**src/rtl/tcp_vlg_tx_sched.sv**
```systemverilog
// tcp_vlg_tx_sched
//   Arbitrates the TCP transmit engine between buffered payload segments,
//   pure ACKs and a single FIN. Holds one payload descriptor, delays ACKs so
//   they can ride on a payload segment, and caps consecutive pure ACKs while
//   a payload waits. Drives a req/ack/done handshake towards the TX module.
//
//   Handshake with the TX module: o_tx_req rises with all o_tx_* fields
//   valid and stays high, fields frozen, until the cycle i_tx_ack is
//   sampled high (the TX module latches the fields in that same cycle).
//   The segment is then in flight until i_tx_done; i_tx_done may coincide
//   with i_tx_ack. An outstanding request is never withdrawn except by rst.
module tcp_vlg_tx_sched #(
  parameter int ACK_DELAY_TICKS = 1000,
  parameter int MAX_ACK_BURST   = 4
) (
  input  logic        i_clk,
  input  logic        i_rst,
  input  logic        i_pld_pend,
  input  logic [31:0] i_pld_start,
  input  logic [15:0] i_pld_lng,
  input  logic [31:0] i_pld_cks,
  input  logic        i_ack_req,
  input  logic        i_fin_req,
  input  logic        i_flush,
  input  logic [31:0] i_loc_seq,
  input  logic [31:0] i_rem_seq,
  input  logic        i_tx_ack,
  input  logic        i_tx_done,
  output logic        o_tx_req,
  output logic [1:0]  o_tx_kind,
  output logic [31:0] o_tx_seq,
  output logic [31:0] o_tx_ackn,
  output logic [15:0] o_tx_lng,
  output logic [31:0] o_tx_cks,
  output logic        o_tx_idle,
  output logic        o_fin_sent,
  output logic        o_ovf,
  output logic [1:0]  o_dbg_state
);

  localparam int DW = $clog2(ACK_DELAY_TICKS + 1);
  localparam int BW = $clog2(MAX_ACK_BURST + 1);
  localparam logic [DW-1:0] DLY_MAX   = DW'(ACK_DELAY_TICKS);
  localparam logic [BW-1:0] BURST_MAX = BW'(MAX_ACK_BURST);

  localparam logic [1:0] KIND_ACK = 2'd0;
  localparam logic [1:0] KIND_PLD = 2'd1;
  localparam logic [1:0] KIND_FIN = 2'd2;

  typedef enum logic [1:0] {
    IDLE_S = 2'd0,
    REQ_S  = 2'd1,
    BUSY_S = 2'd2
  } state_t;

  state_t r_state;
  state_t w_state_nxt;

  // Payload buffer
  logic        r_pbuf_vld;
  logic [31:0] r_pbuf_start;
  logic [15:0] r_pbuf_lng;
  logic [31:0] r_pbuf_cks;
  logic        r_ovf;

  // Delayed ACK and anti-starvation state
  logic          r_ack_pend;
  logic [DW-1:0] r_dly_ctr;
  logic [BW-1:0] r_burst_ctr;
  logic          r_fin_sent;

  // Registered segment fields
  logic [1:0]  r_tx_kind;
  logic [31:0] r_tx_seq;
  logic [31:0] r_tx_ackn;
  logic [15:0] r_tx_lng;
  logic [31:0] r_tx_cks;

  // Selection and accept qualifiers
  logic w_dly_sat;
  logic w_burst_sat;
  logic w_fin_want;
  logic w_sel_ack;
  logic w_sel_pld;
  logic w_sel_fin;
  logic w_in_idle;
  logic w_go_ack;
  logic w_go_pld;
  logic w_go_fin;
  logic w_select;
  logic w_accept;
  logic w_acc_eff;
  logic w_acc_ack;
  logic w_acc_pld;
  logic w_acc_fin;

  assign w_dly_sat   = (r_dly_ctr == DLY_MAX);
  assign w_burst_sat = (r_burst_ctr == BURST_MAX);
  assign w_fin_want  = i_fin_req && !r_fin_sent;

  // ACK goes alone once it has waited long enough, or when it must precede a
  // FIN; it is held back while a payload has been starved by a full burst.
  // Nothing that flush is about to discard is selected.
  assign w_sel_ack = !i_flush && r_ack_pend
                     && (w_dly_sat || (!r_pbuf_vld && w_fin_want))
                     && !(r_pbuf_vld && w_burst_sat);
  assign w_sel_pld = !i_flush && !w_sel_ack && r_pbuf_vld;
  assign w_sel_fin = !w_sel_ack && !w_sel_pld && w_fin_want
                     && !r_pbuf_vld && !r_ack_pend;

  assign w_in_idle = (r_state == IDLE_S);
  assign w_go_ack  = w_in_idle && w_sel_ack;
  assign w_go_pld  = w_in_idle && w_sel_pld;
  assign w_go_fin  = w_in_idle && w_sel_fin;
  assign w_select  = w_go_ack || w_go_pld || w_go_fin;

  // Accept-side bookkeeping is suppressed while flush is high.
  assign w_accept  = (r_state == REQ_S) && i_tx_ack;
  assign w_acc_eff = w_accept && !i_flush;
  assign w_acc_ack = w_acc_eff && (r_tx_kind == KIND_ACK);
  assign w_acc_pld = w_acc_eff && (r_tx_kind == KIND_PLD);
  assign w_acc_fin = w_acc_eff && (r_tx_kind == KIND_FIN);

  // FSM state register
  always_ff @(posedge i_clk or posedge i_rst) begin
    if (i_rst) r_state <= IDLE_S;
    else       r_state <= w_state_nxt;
  end

  // FSM next-state logic
  always_comb begin
    w_state_nxt = r_state;
    case (r_state)
      IDLE_S: if (w_select) w_state_nxt = REQ_S;
      REQ_S: begin
        if (i_tx_ack) w_state_nxt = i_tx_done ? IDLE_S : BUSY_S;
      end
      BUSY_S: if (i_tx_done) w_state_nxt = IDLE_S;
      default: w_state_nxt = IDLE_S;
    endcase
  end

  // FSM outputs: request level, idle indication and debug state
  always_comb begin
    o_tx_req    = (r_state == REQ_S);
    o_tx_idle   = (r_state == IDLE_S) && !r_pbuf_vld;
    o_dbg_state = r_state;
  end

  // Segment fields are captured at selection and frozen until the next one
  always_ff @(posedge i_clk or posedge i_rst) begin
    if (i_rst) begin
      r_tx_kind <= KIND_ACK;
      r_tx_seq  <= '0;
      r_tx_ackn <= '0;
      r_tx_lng  <= '0;
      r_tx_cks  <= '0;
    end else if (w_select) begin
      r_tx_ackn <= i_rem_seq;
      if (w_go_pld) begin
        r_tx_kind <= KIND_PLD;
        r_tx_seq  <= r_pbuf_start;
        r_tx_lng  <= r_pbuf_lng;
        r_tx_cks  <= r_pbuf_cks;
      end else begin
        r_tx_kind <= w_go_fin ? KIND_FIN : KIND_ACK;
        r_tx_seq  <= i_loc_seq;
        r_tx_lng  <= '0;
        r_tx_cks  <= '0;
      end
    end
  end

  // Single-entry payload buffer with sticky overflow flag
  always_ff @(posedge i_clk or posedge i_rst) begin
    if (i_rst) begin
      r_pbuf_vld   <= 1'b0;
      r_pbuf_start <= '0;
      r_pbuf_lng   <= '0;
      r_pbuf_cks   <= '0;
      r_ovf        <= 1'b0;
    end else if (i_flush) begin
      r_pbuf_vld <= 1'b0;
    end else begin
      if (w_acc_pld) r_pbuf_vld <= 1'b0;
      if (i_pld_pend) begin
        if (!r_pbuf_vld) begin
          r_pbuf_vld   <= 1'b1;
          r_pbuf_start <= i_pld_start;
          r_pbuf_lng   <= i_pld_lng;
          r_pbuf_cks   <= i_pld_cks;
        end else begin
          r_ovf <= 1'b1;
        end
      end
    end
  end

  // Pending ACK and its saturating delay counter
  always_ff @(posedge i_clk or posedge i_rst) begin
    if (i_rst) begin
      r_ack_pend <= 1'b0;
      r_dly_ctr  <= '0;
    end else if (i_flush) begin
      r_ack_pend <= 1'b0;
      r_dly_ctr  <= '0;
    end else begin
      if (w_go_pld || w_acc_ack) begin
        r_ack_pend <= 1'b0;
        r_dly_ctr  <= '0;
      end else if (r_ack_pend && !w_dly_sat) begin
        r_dly_ctr <= r_dly_ctr + 1'b1;
      end
      // A fresh request only restarts the timer when no ACK is still owed
      if (i_ack_req && (!r_ack_pend || w_go_pld || w_acc_ack)) begin
        r_ack_pend <= 1'b1;
        r_dly_ctr  <= '0;
      end
    end
  end

  // Consecutive pure ACKs sent while a payload waits
  always_ff @(posedge i_clk or posedge i_rst) begin
    if (i_rst) begin
      r_burst_ctr <= '0;
    end else if (i_flush || w_acc_pld) begin
      r_burst_ctr <= '0;
    end else if (w_acc_ack && r_pbuf_vld && !w_burst_sat) begin
      r_burst_ctr <= r_burst_ctr + 1'b1;
    end
  end

  // Sticky FIN-sent flag
  always_ff @(posedge i_clk or posedge i_rst) begin
    if (i_rst)          r_fin_sent <= 1'b0;
    else if (w_acc_fin) r_fin_sent <= 1'b1;
  end

  assign o_tx_kind  = r_tx_kind;
  assign o_tx_seq   = r_tx_seq;
  assign o_tx_ackn  = r_tx_ackn;
  assign o_tx_lng   = r_tx_lng;
  assign o_tx_cks   = r_tx_cks;
  assign o_fin_sent = r_fin_sent;
  assign o_ovf      = r_ovf;

endmodule
```
**config.mk**
```make
export PLATFORM = asap7
export DESIGN_NAME = tcp_vlg_tx_sched
export DESIGN_NICKNAME = d
export VERILOG_FILES = /design/src/rtl/tcp_vlg_tx_sched.sv
export SDC_FILE = /design/constraint.sdc
export NUM_CORES = 1
export LEC_CHECK = 0
export BUFFER_PORTS_ARGS = -buffer_cell BUFx2_ASAP7_75t_R
export CORE_MARGIN = 1
export CORE_UTILIZATION = 50
export CORNER = TC
export CTS_CLUSTER_DIAMETER = 5
export DETAILED_ROUTE_END_ITERATION = 6
export GPL_TIMING_DRIVEN = 0
export PLACE_DENSITY_LB_ADDON = 0.12
export REMOVE_ABC_BUFFERS = 1
export SLEW_MARGIN = 20
export SYNTH_ARGS = -nofsm -noshare
export SYNTH_HDL_FRONTEND = slang
export SYNTH_SLANG_ARGS = --single-unit
```
**constraint.sdc**
```tcl
# times in ps, capacitances in fF
create_clock -name i_clk -period 540 [get_ports i_clk]
set_clock_uncertainty 5 [all_clocks]
set_input_delay 0 -clock i_clk [delete_from_list [all_inputs] [get_ports i_clk]]
set_output_delay 0 -clock i_clk [all_outputs]
set_load 2 [all_outputs]
```
==> metrics.txt, run 1 <==
status complete, but fails checks; violated checks hold timing; Worst Setup Start Kind register; fin area 243 um2; wire length on M2 approximately 1300 um; NumNets Final 2285; final wirelength ~4600 um; Synth cell types 30; Clk Latency, worst-skew pair 102 ps; DPL Wire Length 2310 um; Die X 19.3 um; via count 14500; CTS tree built; Flop pwr share 37.6%; Placement Setup Slack -34.3 ps; Slew headroom 24.1%; Root Driver BUFx4; Final WS setup 23.1 ps; Power Density 7360 nW/um2; drt first pass iters 4; Post-Synthesis Mean Instance Area 0.156 um2; Initial Utilization 50.8%; Yosys reg bits 213; violation count after the first detailed-routing iteration about 320; max-cap violation count 0; P_int 0.00121 W; M3 Routed Length ~2400 um; first-pass GRT wire length about 5700 um; Async SR Flop Fraction 100%; final setup vio count 0; critical path class register to register; Tmin final 517 ps; I/O pin count ~270; CP arrival 594 ps; fin cells 2283; Placed Cells 1525; fin crit share 95.7%; CTS Buf Count 31; Most used DFF post-synth DFFASRHQNx1; Tightest Pin Transition 243 ps; Max stage delay on crit path 102 ps; final core utilization 82.8%; gpl congestion 0.547; leakage 190 nW; Slowest cell on crit path OA211x2; WHS -32.4 ps; fmax around 1900 MHz; Rows 63; vias per cell between 6 and 7; Final Hold Fails 61; Syn Inst Count 957; CP endpoint kind register; top cell type's share of synthesized area between 50% and 60%; Cell Area, Synth 149 um2; ranking of synthesized cells by area DFFASRHQNx1 54%, OA21x2 10%, NAND2x1 5.2%; CP cell instances OR2x2, OA21x2, OA211x2, NOR2x2, BUFx12, BUFx16f, AO21x2, BUFx2; post-CTS resize count 0; Die H ~19 um; clock-pin slew on the worst setup and hold paths 15 ps; largest net degree at the start of global routing 48; Core Area 293 um2; M4 WL post-DR 686 um; H-tree levels 1; Final Max Tran Viols 0; combinational cell fraction of total power 36.0%; WL per Instance a little over 2 um; setup bufs post-CTS 0; most frequent cells in the layout 974 x BUFx2, 213 x DFFASRHQNx1, 213 x TIEHIx1, 147 x OA21x2, 125 x INVx1; commonest non-fill, non-tap cell in the layout BUFx2; # DRC 0; total track usage between 10% and 20%; total design power between 0.0015 and 0.002 W; Clock power frac 26.4%; layout cell share with drive strength beyond 1 just over 60%; Switching Share approximately 32%; HP Class input pin to register; Inserted Diodes 0; Port Buffers 271; vias in the first global route 11800; unrepaired setup endpoints after global routing no; clk sink count 213; worst vdd ir approximately 4.0 mV; die area 371 um2; register area share after synthesis a little over half; Psw roughly 0.00057 W; post-route ant nets 0; grt total ovfl 0; Area after DPL 183 um2; Crit path required time 617 ps; worst-path fanout max 39; clock buffer depth 3; YS warnings 1; Layout area overhead 63.1%; leading area contributor after synthesis DFFASRHQNx1
-- through the flow --
step	setup TNS, ps	hold slack, ps
detailed placement	-1385	8.76
CTS	0	-75.7
global route	0	-38.2
finish	0	-32.4
floorplan	-20097	-8.08
global placement	-77243	8.46
-- synthesized netlist by cell type, types with 6 or more instances --
library cell	n
NOR2x1	40
DFFASRHQNx1	213
BUFx6f	11
AO221x1	32
NAND2x1	88
INVx1	126
OR3x1	39
AND3x1	6
BUFx3	8
AND2x2	71
OAI22x1	48
OA21x2	147
BUFx2	52
AO21x1	33
OAI21x1	8
-- worst paths after layout --
kind,from,to,slack [ps],cells past startpoint
max,r_pbuf_vld,o_tx_ackn[22],23,8
min,i_pld_start[20],r_pbuf_start[20],-32,5
max reg2reg,r_pbuf_vld,o_tx_ackn[22],23,8
min reg2reg,r_pbuf_cks[10],o_tx_cks[10],49,1
max in group asynchronous,i_rst,r_pbuf_start[14],338,9
min in group asynchronous,i_rst,r_pbuf_lng[14],18,7
-- cell families (layout without fill, tap and decap cells) --
kind of cell,after synthesis,count (layout),share of synthesized area (%)
AO/OA/AOI/OAI,273,275,20.8
buffers and inverters,198,1184,7.97
other,1,213,0.0294
flip-flops,213,213,54.3
XOR/XNOR,6,6,0.647
AND/OR/NAND/NOR,266,266,16.3
-- critical path: cells and delay by family (launching register included) --
kind	cells	cell delay, ps
buffers and inverters	3	89
AOI/OAI and AO/OA	3	204
DFF	1	93
and+or+nand+nor	2	84
-- registers in the layout, summed over array words and instances, names as in the netlist, 3 cells and up --
name,count
r_pbuf_cks,32
o_tx_seq,32
o_tx_cks,32
o_tx_lng,16
r_burst_ctr,3
r_pbuf_lng,16
o_tx_ackn,32
r_dly_ctr,10
r_pbuf_start,32
-- layout make-up --
| class | instances | area (um2) |
|---|---|---|
| fillers | 1084 | 50.3 |
| repair buffers | 1001 | 78.4 |
| inverters | 126 | 5.55 |
| tie cells | 213 | 9.32 |
| flip-flops and latches | 213 | 80.7 |
| multi-input cells | 547 | 56.4 |
| clock inverters | 12 | 1.14 |
| clock buffers | 45 | 7.39 |
| well taps | 126 | 3.67 |
-- metal layers --
metal	global-route usage, %	vias up	part of all wire [%]
M1	-	5303	-
M5	3.05	2	3.7
M7	0	-	0
M3	24.9	1376	52
M6	0	0	0
M2	25.9	7663	29
M4	4.04	196	15
-- power by group through the flow --
stage	registers (W)	clock network, W	logic [W]
after CTS	0.000664	0.000470	0.000560
after global routing	0.000676	0.000489	0.000667
final	0.000671	0.000471	0.000643
after global placement	0.000678	0	0.000478
after detailed placement	0.000672	0	0.000489
after floorplan	0.000668	0	0.000326
-- timing repair --
item / CTS / global route
setup endpoints to repair: 65 / 20
gates cloned: 1 / 1
hold buffers: 317 / 382
pin swaps: 0 / 1
hold endpoints to repair: 332 / 159
(Power assumes the default switching activity.)
==> inputs of run 2 (changes only) <==
- BUFFER_PORTS_ARGS: -buffer_cell BUFx2_ASAP7_75t_R -> -buffer_cell BUFx4_ASAP7_75t_R
==> run 2 against run 1 <==
The run still ends with hold timing unresolved. Via count grew 0.29%. Maximum frequency fell by 2.3%. Wire length hardly changed. Sequential cell count is the same. Register-to-register slack lost 12 ps. Clock-buffer cell count is 1 higher. Largest power group is now combinational cells.
==> metrics.txt, run 2 (same netlist as run 1, synthesis figures left out) <==
status complete, but fails checks (unchanged); violated checks hold timing (unchanged); Tmin final 529 ps (was 517 ps); Switching Share 30.7% (was 32.2%); final wirelength 4620 um (about the same); fmax 1890 MHz (was 1930 MHz); worst vdd ir 3.77 mV (was 4.00 mV); unrepaired setup endpoints after global routing no (unchanged); Core Area 293 um2 (unchanged); vias in the first global route 11800 (about the same); total track usage 12.0% (was 11.8%); most used cell, CP BUFx12f; Root Driver BUFx4 (unchanged); Initial Utilization 50.8% (unchanged); HP Class input pin to register (unchanged); NumNets Final 2281 (was 2285); most frequent cells in the layout 702 x BUFx2, 274 x BUFx4, 213 x DFFASRHQNx1, 213 x TIEHIx1, 147 x OA21x2 (was 974 x BUFx2, 213 x DFFASRHQNx1, 213 x TIEHIx1, 147 x OA21x2, 125 x INVx1); Rows 63 (unchanged); clock buffer depth 3 (unchanged); layout cell share with drive strength beyond 1 60.2% (was 60.3%); Die X 19.3 um (unchanged); Final WS setup 11.0 ps (was 23.1 ps); Die H 19.3 um (unchanged); I/O pin count 272 (unchanged); WL per Instance 2.03 um (was 2.02 um); final core utilization 85.4% (was 82.8%); drt first pass iters 4 (unchanged); final setup vio count 0 (unchanged); Final Hold Fails 5 (was 61); M3 Routed Length 2450 um (was 2420 um); Port Buffers 271 (unchanged); max-cap violation count 0 (unchanged); commonest non-fill, non-tap cell in the layout BUFx2 (unchanged); violation count after the first detailed-routing iteration 334 (was 318); first-pass GRT wire length 5820 um (was 5730 um); gpl congestion 0.543 (was 0.547); Max stage delay on crit path 81 ps (was 102 ps); Placement Setup Slack -19.3 ps (was -34.3 ps); Power Density 7350 nW/um2 (was 7360 nW/um2); leakage 204 nW (was 190 nW); Clock power frac 25.1% (was 26.4%); Tightest Pin Transition 238 ps (was 243 ps); Flop pwr share 36.5% (was 37.6%); # DRC 0 (unchanged); CP cell instances AND3x1, AND5x1, BUFx6f, OA211x2, NOR2x2, BUFx12f, BUFx12f, AO21x1, BUFx2 (was OR2x2, OA21x2, OA211x2, NOR2x2, BUFx12, BUFx16f, AO21x2, BUFx2); Crit path required time 629 ps (was 617 ps); Clk Latency, worst-skew pair 104 ps (was 102 ps); cell family with most CP delay simple AND/OR/NAND/NOR gates (was compound AO/OA/AOI/OAI gates); Slowest cell on crit path OA211x2 (unchanged); clk sink count 213 (unchanged); CP arrival 618 ps (was 594 ps); critical path class register to register (unchanged); H-tree levels 1 (unchanged); CTS Buf Count 31 (unchanged); P_int 0.00128 W (was 0.00121 W); grt total ovfl 0 (unchanged); WHS -13.3 ps (was -32.4 ps); vias per cell 6.41 (was 6.37); Register Area 80.7 um2 (unchanged); post-route ant nets 0 (unchanged); multi-input combinational cell area 56.3 um2 (was 56.4 um2); Final Max Tran Viols 0 (unchanged); die area 371 um2 (unchanged); Buf+Inv Stages, Crit Path 4 (was 3); Layout area overhead 68.2% (was 63.1%); CP endpoint kind register (unchanged); Fillers 1014 (was 1084); Inserted Diodes 0 (unchanged); clock-pin slew on the worst setup and hold paths 16 ps (was 15 ps); CTS tree built (unchanged); via count 14600 (was 14500); fin crit share 98.0% (was 95.7%); wire length on M2 1400 um (was 1350 um); Slew headroom 25.6% (was 24.1%); M4 WL post-DR 617 um (was 686 um); DPL Wire Length 2290 um (was 2310 um); largest net degree at the start of global routing 49 (was 48); setup bufs post-CTS 0 (unchanged); Psw 0.000564 W (was 0.000575 W); Worst Setup Start Kind register (unchanged); combinational cell fraction of total power 38.4% (was 36.0%); worst-path fanout max 33 (was 39)
==> run 2: changes by cell type in the layout (fill, tap and decap cells not counted), sizes merged <==
cell     previous run  this run
CKINVDC             0         1
INV               138       133
BUF              1046      1044
OA211               3         2
==> run 2: routing by layer <==
layer,vias up,global-route usage (%)
M1,5289,-
M2,7816,27.1
M3,1294,24.8
M4,181,3.75
M5,2,3.47
M6,0,0
M7,-,0
==> run 2: final timing paths <==
check | startpoint | end | slack [ps] | depth (start not counted)
worst max-delay path | r_dly_ctr[0] | o_tx_ackn[10] | 11 | 9
worst min-delay path | i_rem_seq[15] | o_tx_ackn[15] | -13 | 6
worst max register to register | r_dly_ctr[0] | o_tx_ackn[10] | 11 | 9
worst min register to register | r_pbuf_cks[0] | o_tx_cks[0] | 52 | 1
max in group asynchronous | i_rst | o_tx_ackn[21] | 418 | 9
min in group asynchronous | i_rst | o_tx_cks[4] | 19 | 8
==> run 2: metrics by stage <==
step,power [W],setup TNS (ps),cells,instance area [um2]
5_1_grt,0.00189,0,2276,250
3_3_place_gp,0.00122,-79189,1494,183
4_1_cts,0.00175,0,1896,223
6_report,0.00184,0,2276,250
3_5_place_dp,0.00123,-399,1523,191
2_1_floorplan,0.000994,-20097,1097,152
==> run 2: worst min-delay path, delay by kind of cell <==
family / cells / cell delay (ps)
compound gates: 2 / 34
buf+inv: 4 / 75
==> run 2: layout make-up <==
type	instances	area share (%)
clock buffer	46	3.01
inverter	126	2.22
timing repair buffer	998	34.5
clock inverter	8	0.361
multi-input combinational	546	22.5
tap	126	1.47
tie	213	3.72
sequential	213	32.3
==> run 2: repair_timing <==
item,CTS,global route
hold buffers,318,380
resized for setup,0,0
endpoints found under the setup margin,40,0
hold endpoints to repair,332,153
==> run 2: power groups by stage <==
stage / clock network, W / logic, W / registers (W)
floorplan: 0 / 0.000326 / 0.000668
CTS: 0.000460 / 0.000628 / 0.000665
global placement: 0 / 0.000544 / 0.000678
finish: 0.000461 / 0.000707 / 0.000671
global route: 0.000477 / 0.000732 / 0.000676
detailed placement: 0 / 0.000557 / 0.000672
==> inputs of run 3 (changes only) <==
- ABC_AREA: default -> 1
==> run 3 against run 2 <==
The run now ends clean. Sequential share of layout area fell by 0.084 points. Worst hold slack improved by 15 ps. Via count decreased by 0.42%. Total power is 17% higher. Final cell count rose by 3.1%. Wire length rose by 5.3%. Sequential power grew 8.0%. Synthesized cell count grew 0.94%. Clock power hardly changed. Critical path depth increased by 3.
==> metrics.txt, run 3 <==
status completed (was complete, but fails checks); layout cell share with drive strength beyond 1 50.2% (was 60.2%); final wirelength 4870 um (was 4620 um); H-tree levels 2 (was 1); YS warnings 1 (unchanged); register area share after synthesis 55.5% (was 54.3%); fmax 1870 MHz (was 1890 MHz); CP endpoint kind register (unchanged); I/O pin count 272 (unchanged); Final Hold Fails 0 (was 5); top cell type's share of synthesized area 55.5% (was 54.3%); vias per cell 6.19 (was 6.41); most frequent cells in the layout 722 x BUFx2, 276 x BUFx4, 213 x DFFASRHQNx1, 213 x TIEHIx1, 170 x INVx1 (was 702 x BUFx2, 274 x BUFx4, 213 x DFFASRHQNx1, 213 x TIEHIx1, 147 x OA21x2); drt first pass iters 4 (unchanged); CTS tree built (unchanged); Synth cell types 26 (was 30); Placement Setup Slack 36.7 ps (was -19.3 ps); worst-path fanout max 26 (was 33); FF-to-FF Start r_burst_ctr[0] (was r_dly_ctr[0]); Port Buffers 271 (unchanged); vias in the first global route 11500 (was 11800); Worst Hold Launch i_rem_seq[21] (was i_rem_seq[15]); CP arrival 598 ps (was 618 ps); Placed Cells 1570 (was 1523); Crit path required time 605 ps (was 629 ps); Most used DFF post-synth DFFASRHQNx1 (unchanged); Cell Area, Synth 145 um2 (was 149 um2); largest net degree at the start of global routing 48 (was 49); Final WS setup 6.60 ps (was 11.0 ps); critical path class register to register (unchanged); post-CTS resize count 0 (unchanged); clock-pin slew on the worst setup and hold paths 15 ps (was 16 ps); Post-synth top cells 213 x DFFASRHQNx1, 171 x INVx1, 143 x NAND2x1 (was 213 x DFFASRHQNx1, 147 x OA21x2, 126 x INVx1); first-pass GRT wire length 5630 um (was 5820 um); grt total ovfl 0 (unchanged); Power Density 8570 nW/um2 (was 7350 nW/um2); Worst Setup Start Kind register (unchanged); post-route ant nets 0 (unchanged); Post-Synthesis Mean Instance Area 0.151 um2 (was 0.156 um2); CTS Buf Count 34 (was 31); Clk Latency, worst-skew pair 93 ps (was 104 ps); violation count after the first detailed-routing iteration 311 (was 334); Inserted Diodes 0 (unchanged); fin cells 2347 (was 2276); clk sink count 213 (unchanged); Die H 19.1 um (was 19.3 um); fin area 251 um2 (was 250 um2); total track usage 11.8% (was 12.0%); Core Area 285 um2 (was 293 um2); via count 14500 (was 14600); most common cell in the netlist DFFASRHQNx1 (unchanged); HP Class input pin to register (unchanged); WL per Instance 2.07 um (was 2.03 um); Area after DPL 190 um2 (was 191 um2); Syn Inst Count 966 (was 957); Die X 19.1 um (was 19.3 um); max-cap violation count 0 (unchanged); Worst Setup SP r_burst_ctr[0] (was r_dly_ctr[0]); # DRC 0 (unchanged); leakage 194 nW (was 204 nW); Root Driver BUFx4 (unchanged); gpl congestion 0.552 (was 0.543); NumNets Final 2353 (was 2281); die area 363 um2 (was 371 um2); Rows 62 (was 63); ranking of synthesized cells by area DFFASRHQNx1 56%, NAND2x1 8.6%, NOR2x1 8.1% (was DFFASRHQNx1 54%, OA21x2 10%, NAND2x1 5.2%); Final Max Tran Viols 0 (unchanged); Fillers 824 (was 1014); fin crit share 98.8% (was 98.0%); Slew headroom 58.1% (was 25.6%); commonest non-fill, non-tap cell in the layout BUFx2 (unchanged); Yosys reg bits 213 (unchanged); DPL Wire Length 2280 um (was 2290 um); leading area contributor after synthesis DFFASRHQNx1 (unchanged); Async SR Flop Fraction 100% (unchanged); worst vdd ir 4.19 mV (was 3.77 mV); Initial Utilization 51.1% (was 50.8%); clock buffer depth 3 (unchanged); Tmin final 533 ps (was 529 ps); Layout area overhead 72.6% (was 68.2%); Tightest Pin Transition 134 ps (was 238 ps); final setup vio count 0 (unchanged)
run 3: through the flow:
stage	setup TNS (ps)	total power [W]	hold slack (ps)	util [%]
floorplan	-80092	0.00121	0.867	-
global placement	-150970	0.00150	26.0	63.8
detailed placement	0	0.00148	16.5	66.8
CTS	0	0.00203	-69.8	78.1
global route	-31.6	0.00221	-2.22	88.1
finish	0	0.00215	2.06	88.1
run 3: metal layers:
metal	GRT usage, %	up-vias	wire length, um
M5	3.82	0	224
M7	0	-	0
M6	0	0	0
M2	24.8	7639	1340
M3	24.5	1419	2610
M4	4.97	225	690
M1	-	5238	-
run 3: kinds of logic after synthesis:
family | count (synthesis) | synth area share, %
buffers and inverters | 226 | 8.22
XOR/XNOR | 9 | 0.993
other | 1 | 0.0301
AO/OA/AOI/OAI | 217 | 16.6
AND/OR/NAND/NOR | 300 | 18.6
flip-flops | 213 | 55.5
run 3: path summary, 6_finish.rpt:
check | to | slack, ps | depth (start not counted)
setup / recovery | o_dbg_state[0] | 7 | 12
hold / removal | o_tx_ackn[21] | 2 | 7
setup reg to reg | o_dbg_state[0] | 7 | 12
hold reg to reg | o_tx_cks[22] | 50 | 1
max in group asynchronous | r_pbuf_cks[12] | 399 | 9
min in group asynchronous | r_pbuf_start[19] | 16 | 7
run 3: report_power, final:
group	switching (W)	total, W	internal (W)
logic	0.000467	0.000965	0.000498
registers	0.000114	0.000725	0.000611
clock network	0.000199	0.000462	0.000263
run 3: worst max-delay path, cell delays in order (launching register included):
cell         delay [ps]
DFFASRHQNx1          78
NAND2x1              33
NOR2x1               23
AO21x1               36
AOI21x1              18
AOI21x1              43
BUFx6f               41
BUFx6f               28
BUFx6f               26
BUFx6f               27
INVx3                47
BUFx16f              44
AO21x1               25
run 3: layout make-up:
type,instances,area (um2),share of cell area (%)
tie cells,213,9.32,3.71
clock inverters,14,1.12,0.447
inverters,174,7.71,3.07
repair buffers,1039,88.6,35.3
multi-input cells,526,52.7,21.0
flip-flops and latches,213,80.7,32.2
clock buffers,44,7.14,2.85
well taps,124,3.62,1.44
run 3: what timing repair did:
action	4_1_cts	5_1_grt
setup buffers	0	0
hold endpoints to repair	298	164
hold buffers	327	392
